--- config.mk ---
export PLATFORM = asap7
export DESIGN_NAME = read_status_handler
export DESIGN_NICKNAME = d
export VERILOG_FILES = /design/src/rtl/read_status_handler.sv
export SDC_FILE = /design/constraint.sdc
export NUM_CORES = 1
export LEC_CHECK = 0
export ABC_AREA = 1
export BUFFER_PORTS_ARGS = -buffer_cell BUFx2_ASAP7_75t_R
export CAP_MARGIN = 20
export CORE_UTILIZATION = 30
export CORNER = WC
export CTS_CLUSTER_DIAMETER = 10
export DETAILED_ROUTE_END_ITERATION = 16
export HOLD_SLACK_MARGIN = 12.0
export PLACE_DENSITY = 0.64
export RECOVER_POWER = 100
export SYNTH_ARGS = -nofsm -noshare
export SYNTH_HDL_FRONTEND = slang
export SYNTH_SLANG_ARGS = --single-unit
--- constraint.sdc ---
# times in ps, capacitances in fF
create_clock -name rclk -period 700 [get_ports rclk]
set_input_delay 140 -clock rclk [delete_from_list [all_inputs] [get_ports rclk]]
set_output_delay 140 -clock rclk [all_outputs]
set_load 5 [all_outputs]
--- src/rtl/read_status_handler.sv ---
// -----------------------------------------------------------------------------
// read_status_handler
//
// Read-domain pointer and status block of a dual-clock FIFO.
// - Brings the Gray-coded write pointer into the rclk domain through a
//   synchroniser chain of SYNC_STAGES flops.
// - Advances the read pointer.
// - Produces registered empty, almost-empty and occupancy-level outputs.
// - Optionally provides a sticky underflow flag, enabled by defining the
//   macro RD_UNDERFLOW_FLAG_EN.
//
// Handshake: rinc is the consumer's request and rread is the accept.
// - rread = rinc & !rempty and is combinational.
// - An entry is consumed on an rclk edge exactly when rread=1 before that edge.
// - raddr addresses that entry during the cycle and advances on the same edge.
// - A request made while rempty=1 is ignored.
//
// Parameters
//   PS           pointer address width; depth = 2^PS; pointers are PS+1 bits
//   SYNC_STAGES  flops in the wptr synchroniser (2 or more)
//
// Ports
//   rclk         read clock
//   rrst_n       asynchronous active-low reset
//   rinc         read request from the consumer
//   wptr_gray    Gray write pointer from the wclk domain (asynchronous)
//   raempty_thr  almost-empty threshold (quasi-static)
//   rclr_uflow   clears runderflow (ignored when the flag is disabled)
//   rread        combinational read accept
//   raddr        memory read address
//   rptr         registered Gray read pointer, to the write domain
//   rempty       registered empty flag
//   raempty      registered almost-empty flag
//   rlevel       registered occupancy, 0..2^PS
//   runderflow   sticky underflow flag (0 when RD_UNDERFLOW_FLAG_EN is undefined)
// -----------------------------------------------------------------------------
module read_status_handler #(
   parameter int PS          = 4,
   parameter int SYNC_STAGES = 2
) (
   input  logic          rclk,
   input  logic          rrst_n,
   input  logic          rinc,
   input  logic [PS:0]   wptr_gray,
   input  logic [PS:0]   raempty_thr,
   input  logic          rclr_uflow,
   output logic          rread,
   output logic [PS-1:0] raddr,
   output logic [PS:0]   rptr,
   output logic          rempty,
   output logic          raempty,
   output logic [PS:0]   rlevel,
   output logic          runderflow
);

   generate
      if (SYNC_STAGES < 2) begin : g_bad_sync_stages
         $error("read_status_handler: SYNC_STAGES must be 2 or more");
      end
   endgenerate

   // ---------------------------------------------------------------------------
   // Write-pointer synchroniser
   // ---------------------------------------------------------------------------
   logic [PS:0] sync_q [SYNC_STAGES];
   logic [PS:0] rq_wptr;
   logic [PS:0] wq_bin;

   always_ff @(posedge rclk or negedge rrst_n) begin
      if (!rrst_n) begin
         for (int i = 0; i < SYNC_STAGES; i++) sync_q[i] <= '0;
      end else begin
         sync_q[0] <= wptr_gray;
         for (int i = 1; i < SYNC_STAGES; i++) sync_q[i] <= sync_q[i-1];
      end
   end

   assign rq_wptr = sync_q[SYNC_STAGES-1];

   // Gray to binary: each binary bit is the XOR of all Gray bits at or above it.
   always_comb begin
      wq_bin = '0;
      for (int i = 0; i <= PS; i++) wq_bin[i] = ^(rq_wptr >> i);
   end

   // ---------------------------------------------------------------------------
   // Read pointer and status
   // ---------------------------------------------------------------------------
   logic [PS:0] b_rptr_q, b_rptr_d;
   logic [PS:0] rptr_q, rptr_d;
   logic [PS:0] rlevel_q, rlevel_d;
   logic        rempty_q, rempty_d;
   logic        raempty_q, raempty_d;

   assign rread = rinc & ~rempty_q;

   // The status is derived from the post-read pointer, so a read lowers the
   // status on the same edge that consumes the entry. Empty can therefore
   // never be late in the read direction.
   assign b_rptr_d  = b_rptr_q + {{PS{1'b0}}, rread};
   assign rptr_d    = b_rptr_d ^ (b_rptr_d >> 1);
   assign rlevel_d  = wq_bin - b_rptr_d;
   assign rempty_d  = (rptr_d == rq_wptr);
   assign raempty_d = (rlevel_d <= raempty_thr);

   always_ff @(posedge rclk or negedge rrst_n) begin
      if (!rrst_n) begin
         b_rptr_q  <= '0;
         rptr_q    <= '0;
         rlevel_q  <= '0;
         rempty_q  <= 1'b1;
         raempty_q <= 1'b1;
      end else begin
         b_rptr_q  <= b_rptr_d;
         rptr_q    <= rptr_d;
         rlevel_q  <= rlevel_d;
         rempty_q  <= rempty_d;
         raempty_q <= raempty_d;
      end
   end

   assign raddr   = b_rptr_q[PS-1:0];
   assign rptr    = rptr_q;
   assign rempty  = rempty_q;
   assign raempty = raempty_q;
   assign rlevel  = rlevel_q;

   // ---------------------------------------------------------------------------
   // Optional sticky underflow flag
   // ---------------------------------------------------------------------------
`ifdef RD_UNDERFLOW_FLAG_EN
   logic runderflow_q, runderflow_d;

   // The set is applied after the clear, so a set on the same edge wins.
   always_comb begin
      runderflow_d = runderflow_q;
      if (rclr_uflow)         runderflow_d = 1'b0;
      if (rinc && rempty_q)   runderflow_d = 1'b1;
   end

   always_ff @(posedge rclk or negedge rrst_n) begin
      if (!rrst_n) runderflow_q <= 1'b0;
      else         runderflow_q <= runderflow_d;
   end

   assign runderflow = runderflow_q;
`else
   logic unused_rclr_uflow;
   assign unused_rclr_uflow = rclr_uflow;
   assign runderflow        = 1'b0;
`endif

endmodule

Word-level counts from Yosys, hierarchy flattened
Index checks and enable logic that the tools add are counted.
{ "classes": {"magnitude_cmp": 1, "addsub": 2, "n_reduce_logical": 5, "eq_ne": 1, "bitwise_logic": 3} }
{ "op_table": {"columns": ["operator", "count"], "rows": [
  ["$reduce_xor 5->1", 5],
  ["$add 5x1->5", 1],
  ["$eq 5x5->1", 1],
  ["$le 5x5->1", 1],
  ["$sub 5x5->5", 1],
  ["$xor 5x4->5", 1],
  ["$and 1x1->1", 1],
  ["$not 1->1", 1]
]} }
{ "totals": {"in_bits": 14, "output_inout_bits": 18, "wordCells": 19, "ff_bits": 27} }

Longest topological paths before layout
Gate-level depths: netlist (run 1).
{ "logic_depth": {"ltp_word": 5, "ltp_mapped": 14, "mapped_depth_nobuf": 13} }

Worst setup path after synthesis (run 1)
OpenSTA, ideal clock, no wires.
{ "synth_timing": {"kind": "reg-to-reg", "from": "register sync_q (netlist bit rq_wptr[4])", "to": "register raempty_q, in the netlist raempty", "setup_ps": 36.9, "n_path_buf": 1, "slack_ps": 7.9, "t_required_ps": 663.1, "t_arrival_ps": 655.2, "stages_incl_launch_ff": 14, "synth_period_minus_slack_ps": 692.1, "path_cell_list": "DFFASRHQNx1 BUFx6f XOR2x2 XOR2x2 NOR2x1 OAI21x1 INVx1 FAx1 INVx1 FAx1 AO22x1 OAI21x1 AOI21x1 OAI21x1"} }
{ "synth_via": {"elab_chain_cells": 3, "elab_cells_between_ends": 7, "cone_classes": "add/sub (1); order compare (1); reduce/logical (5)"} }
{ "synth_lines": {"columns": ["item", "line", "text"], "rows": [
  ["start: declaration", "65", "logic [PS:0] sync_q [SYNC_STAGES];"],
  ["$reduce_xor 5->1", "83", "for (int i = 0; i <= PS; i++) wq_bin[i] = ^(rq_wptr >> i);"],
  ["$sub 5x5->5 *", "102", "assign rlevel_d = wq_bin - b_rptr_d;"],
  ["net rlevel_d[2]", "91", "logic [PS:0] rlevel_q, rlevel_d;"],
  ["$le 5x5->1 *", "104", "assign raempty_d = (rlevel_d <= raempty_thr);"],
  ["net raempty_d", "93", "logic raempty_q, raempty_d;"],
  ["end signal: assignment", "118", "raempty_q <= raempty_d;"],
  ["end: declaration", "93", null]
]} }
Mark *: on every way through the listed nets, which the timed path passes. The rest lies on a longest branch.

Worst setup path in the final report (run 1)
{ "layout_timing": {"from": "register sync_q (netlist bit rq_wptr[3])", "to": "register raempty_q, in the netlist raempty"} }
Same word-level chain as after synthesis.

==> impl_metrics.py, run 1 <==
metrics = {
    "status": {
        "status": "finished, final reports clean",
    },
    "floorplanning": {
        "fp.dieH_um": 10.6,
        "die_w_um": 10.6,
        "start_util_pct": 31.1,
        "num_rows": 31,
        "die-area_sq_um": 113,
        "core_region_area_sq_um": 71.9,
        "pin_count": 32,
    },
    "global_routing": {
        "grt_max_degree": 27,
        "grt_use_total_pct": 3.78,
        "overflow": 0,
        "first_global_vias": 1245,
        "grt_pass1_wl_um": 539,
    },
    "drt": {
        "drt-wirelength-per-cell_um": 1.16,
        "vias_per_cell": 4.73,
        "route.detailed.drc": 0,
        "drt-total-wl_um": 318,
        "num_vias": 1301,
        "drt-initial-drc-count": 17,
        "drt_pass1_iterations": 3,
        "antenna_left": 0,
    },
    "sta": {
        "max_freq_mhz": 1530,
        "setup_tns_ps": 0,
        "worst_clock_skew_ps": 7.67,
        "hold_violations": 0,
        "relSlewSlack_pct": 42.7,
        "period_minus_slack_ps": 654,
        "rsz0062_at_grt": "no",
        "min_period_over_period_pct": 93.4,
        "setup_violations": 0,
        "tightest_slew_ps": 183,
        "drv_slew": 0,
    },
    "setup_path": {
        "r2r-end": "raempty",
        "reg2reg_depth": 12,
        "r2r_slack_ps": 46,
        "crit_chain": "XOR2x2, XNOR2x2, NOR2x1, OAI21x1, INVx1, FAx1, INVx1, FAx1, AO22x1, OAI21x1, AOI21x1, OAI21x1",
        "cp_common_cell": "OAI21x1",
        "start_kind": "flip-flop",
        "crit_type": "flip-flop to flip-flop",
        "cp_max_fo": 5,
        "timing.rr.start": "rq_wptr[3]",
        "cp-end-kind": "flip-flop",
        "critPathRequiredTime_ps": 757,
        "crit_buf_inv": 2,
        "arrival_ps": 711,
        "cp_top_family": "XOR/XNOR gates",
        "cp_slowest_cell": "DFFASRHQNx1",
        "critPathMaxStageDelay_ps": 112,
    },
    "final_layout": {
        "final_common_cell": "INVx1",
        "layout_common_cells": "INVx1, BUFx2, DFFASRHQNx1, TIEHIx1, OAI21x1",
        "stdcell_area_sq_um": 27.6,
        "area_growth_pct": 23.5,
        "final_nets": 230,
        "drive_above_1_share_pct": 29.6,
        "diodes": 0,
    },
    "worst_hold_path": {
        "worstHoldPathCells": 1,
        "hp-start": "wptr_gray[4]",
        "min_to": "sync_q[9]",
        "hp-class": "primary input to flip-flop",
    },
    "synth": {
        "ys_top_cells_by_area": "DFFASRHQNx1, XOR2x2, OAI21x1",
        "synth_comb_area_leader": "simple AND/OR/NAND/NOR gates",
        "synth_fa_ha_area_share_pct": 1.83,
        "synthXorXnorAreaFrac_pct": 12.3,
        "synth_warnings": 1,
        "synth_compound_area_share_pct": 14.6,
        "ys_seq_area_share_pct": 44.2,
        "ys_seq_elements": 26,
        "synthSimpleGateAreaFrac_pct": 17.4,
        "syn_avg_cell_area_sq_um": 0.147,
        "synthesis.area_sq_um": 22.3,
        "synthCells": 152,
        "synthDominantCellAreaShare_pct": 44.2,
        "synth_cell_types": 27,
        "synth_top_cell_by_area": "DFFASRHQNx1",
    },
    "cts": {
        "cts_hold_buf": 0,
        "cts_buffer_depth": 2,
        "cts_tree": "done",
        "clock-sinks": 26,
        "root_buffer": "BUFx2",
        "htree_levels": 1,
        "numCtsBuffers": 3,
        "cts_resized": 0,
        "clk_latency_ps": 76,
        "cts.clk_slew.worst_paths_ps": 70,
    },
    "placement": {
        "dp_hpwl_um": 269,
        "placed_area_sq_um": 27.4,
        "finalWeightedCongestion": 0.505,
        "io_buffers": 29,
    },
    "power": {
        "p_leak_uw": 0.212,
        "power_density_nw_per_um2": 8020,
        "peakVddDrop_mv": 1.63,
    },
    "job": {
        "drv_cap": 0,
    },
}
synthesized netlist by cell type:
cell type / number
INVx1: 35
AOI21x1: 12
AND3x1: 1
INVx2: 4
NAND2x1: 8
AND3x2: 1
TIEHIx1: 1
AO21x1: 1
BUFx2: 1
XOR2x2: 12
AO22x1: 1
XNOR2x2: 4
OAI21x1: 14
XOR2x1: 1
AND2x2: 1
OR2x2: 1
NOR2x1: 13
BUFx6f: 1
INVx5: 1
AND2x4: 1
NOR3x1: 3
TIELOx1: 1
FAx1: 2
DFFASRHQNx1: 26
NAND3x1: 3
NAND2x2: 2
NAND3x2: 1
cell type report:
class	instances	area [sq um]
Fill cell	390	44.3
Sequential cell	26	9.86
Tap cell	62	1.81
Clock inverter	1	0.0729
Inverter	40	1.84
Multi-Input combinational cell	82	10.1
Timing Repair Buffer	34	2.49
Clock buffer	3	0.219
Tie cell	27	1.18
cell families after synthesis:
kind of cell,Yosys count
buffers and inverters,42
AND/OR/NAND/NOR,35
AO/OA/AOI/OAI,28
flip-flops,26
XOR/XNOR,17
adder cells (fa/ha/maj),2
other,2
registers in the layout, summed over array words and instances (netlist names):
| register | count |
|---|---|
| b_rptr_q | 5 |
| rq_wptr | 5 |
| sync_q | 5 |
| rptr | 4 |
| rlevel | 5 |
| raempty | 1 |
| rempty | 1 |
power breakdown:
group	internal [uW]	total (uW)	leakage (uW)	switching, uW
Clock	4.02	14.4	0.00389	10.4
Combinational	61.3	148	0.143	86.5
Sequential	50.5	58.8	0.0649	8.19
Total	116	221	0.212	105
metal layers:
metal	up-vias	track usage, %	wire length, um
M6	0	0	0
M2	699	8.48	137
M1	538	-	-
M5	0	1.21	10
M4	14	2.29	34
M7	-	0	0
M3	50	6.70	137
worst max-delay path by stage:
stage | start | endpoint | slack [ps] | cells after the start
2_1_floorplan | rq_wptr[4] | raempty | 8 | 13
3_3_place_gp | rinc | raempty | 19 | 12
3_5_place_dp | rinc | raempty | 16 | 12
4_1_cts | rq_wptr[3] | raempty | 18 | 12
5_1_grt | rq_wptr[3] | raempty | 7 | 12
6_report | rq_wptr[3] | raempty | 46 | 12
per-stage QoR:
step           instances  power (uW)  setup slack (ps)  hold slack, ps  utilization (%)
2_1_floorplan        177         186              7.94            67.2                -
3_3_place_gp         270         210              19.0            67.3             38.1
3_5_place_dp         270         211              16.1            67.8             38.1
4_1_cts              274         225              18.3            45.2             38.5
5_1_grt              275         232              7.02            39.2             38.4
6_report             275         221              46.0            49.2             38.4
timing repair:
item | CTS | global route
setup buffers | 0 | 1
setup endpoints to repair | 0 | 1
endpoints found under the hold margin | 0 | 0
No activity file was read; power rests on OpenSTA's default activity.
==> inputs of run 2 (changes only) <==
CORE_MARGIN = 1.2   (was unset)
CTS_BUF_LIST = BUFx16f_ASAP7_75t_R   (was unset)
GPL_TIMING_DRIVEN = 1   (was unset)
==> run 2 against run 1 <==
Design area up 3.0%. Clock skew shrank 5.0 ps. Hold slack improved by 18 ps. Global-route usage decreased by 0.22 points. Critical path depth is the same. Critical endpoint unchanged. Highest routed layer unchanged. Critical path type unchanged. Clock power rose to 2.5 times the previous value. First-iteration DRC count grew 110%.
==> impl_metrics.py, run 2 (synthesis results as in run 1) <==
metrics = {
    "final_layout": {
        "final_nets": 231,
        "diodes": 0,
        "fin_cells": 276,
        "final_common_cell": "INVx1",
        "post-route-util_pct": 39.8,
        "nFillCells": 379,
        "multi_input_comb_area_sq_um": 10.1,
        "regArea_sq_um": 9.86,
        "stdcell_area_sq_um": 28.4,
        "layout_common_cells": "INVx1, BUFx2, DFFASRHQNx1, TIEHIx1, OAI21x1",
        "drive_above_1_share_pct": 29.9,
        "area_growth_pct": 27.2,
    },
    "sta": {
        "rsz0062_at_grt": "no",
        "worst_clock_skew_ps": 2.63,
        "setup_tns_ps": 0,
        "hold_violations": 0,
        "max_freq_mhz": 1510,
        "relSlewSlack_pct": 44.2,
        "period_minus_slack_ps": 661,
        "setup_violations": 0,
        "min_period_over_period_pct": 94.4,
        "tightest_slew_ps": 179,
        "drv_slew": 0,
    },
    "global_routing": {
        "grt_use_total_pct": 3.56,
        "grt_pass1_wl_um": 563,
        "first_global_vias": 1269,
        "overflow": 0,
        "groute.layer.m4.usage_pct": 1.93,
        "m3_usage_pct": 6.48,
        "grt_max_degree": 27,
        "grt-busiest-layer": "M2",
        "grtUsagem2_pct": 8.50,
    },
    "setup_path": {
        "crit_cells": 12,
        "reg2reg_depth": 12,
        "cp_common_cell": "OAI21x1",
        "crit_chain": "XOR2x2, XNOR2x2, NOR2x1, OAI21x1, INVx1, FAx1, INVx1, FAx1, AO22x1, OAI21x1, AOI21x1, OAI21x1",
        "crit_type": "flip-flop to flip-flop",
        "start_kind": "flip-flop",
        "arrival_ps": 683,
        "cp_max_fo": 5,
        "cp_slowest_cell": "FAx1",
        "startpoint": "rq_wptr[4]",
        "cp_top_family": "adder cells",
        "critPathRequiredTime_ps": 722,
        "timing.rr.start": "rq_wptr[4]",
        "r2r-end": "raempty",
        "r2r_slack_ps": 39,
        "crit_buf_inv": 2,
        "crit_end": "raempty",
        "cp-end-kind": "flip-flop",
        "critPathMaxStageDelay_ps": 116,
    },
    "placement": {
        "placed_area_sq_um": 27.3,
        "dpl.cell_count": 269,
        "dp_hpwl_um": 280,
        "io_buffers": 29,
        "finalWeightedCongestion": 0.519,
    },
    "drt": {
        "antenna_left": 0,
        "drt-initial-drc-count": 36,
        "drt-total-wl_um": 337,
        "wl_m3_um": 151,
        "vias_per_cell": 4.74,
        "m4_length_um": 33,
        "drt-wirelength-per-cell_um": 1.22,
        "num_vias": 1308,
        "drt_pass1_iterations": 2,
        "drt-m2-wl_um": 147,
        "route.detailed.drc": 0,
    },
    "cts": {
        "cts_buffer_depth": 2,
        "clk_latency_ps": 52,
        "numCtsBuffers": 3,
        "cts_tree": "done",
        "root_buffer": "BUFx16f",
        "htree_levels": 1,
        "cts.clk_slew.worst_paths_ps": 18,
        "clock-sinks": 26,
    },
    "floorplanning": {
        "die_w_um": 11.0,
        "fp.dieH_um": 11.0,
        "die-area_sq_um": 122,
        "core_region_area_sq_um": 71.4,
        "start_util_pct": 31.3,
        "num_rows": 31,
        "pin_count": 32,
    },
    "worst_hold_path": {
        "hp-class": "flip-flop to flip-flop",
    },
    "power": {
        "peakVddDrop_mv": 2.22,
        "p_leak_uw": 0.231,
        "total_power_uw": 244,
        "power_density_nw_per_um2": 8610,
    },
    "job": {
        "drv_cap": 0,
    },
    "status": {
        "status": "finished, final reports clean",
    },
}
-- run 2: cell types whose count changed in the layout (fill, tap and decap cells not counted), sizes merged --
cell,delta
BUF,+1
-- run 2: final cells by class --
type                       instances  area share (%)
multi-input combinational         82            35.6
sequential                        26            34.7
timing repair buffer              35            9.04
inverter                          40            6.47
tap                               62            6.37
tie                               27            4.16
clock buffer                       3            3.39
clock inverter                     1           0.257
-- run 2: where the power goes --
group	switching, uW	internal [uW]	total [uW]
registers	8.27	51.0	59.3
clock network	12.4	23.7	36.1
logic	87.2	61.5	149
total	108	136	244
-- run 2: how the worst min path moves through the flow --
stage / start / endpoint / slack [ps] / cells after the start
floorplan: sync_q[5] / rq_wptr[0] / 67 / 1
global placement: sync_q[6] / rq_wptr[1] / 67 / 1
detailed placement: sync_q[9] / rq_wptr[4] / 68 / 1
CTS: sync_q[9] / rq_wptr[4] / 68 / 1
global route: sync_q[5] / rq_wptr[0] / 71 / 1
finish: sync_q[9] / rq_wptr[4] / 67 / 1
-- run 2: layer usage --
metal,part of all wire (%),vias to the layer above
M1,-,540
M2,44,703
M3,45,57
M4,9.8,8
M5,1.2,0
M6,0,0
M7,0,-
-- run 2: metrics by stage --
step | hold WS, ps | setup WS (ps)
finish | 67.5 | 38.9
global route | 71.1 | 6.74
CTS | 67.9 | 15.1
detailed placement | 68.1 | 16.5
global placement | 67.2 | 20.2
floorplan | 67.2 | 7.94
-- run 2: repair_timing --
item                                    in CTS  in global routing
hold buffers                                 0                  0
resized for setup                            0                  0
setup buffers                                0                  3
endpoints found under the setup margin       0                  1
endpoints found under the hold margin        0                  0
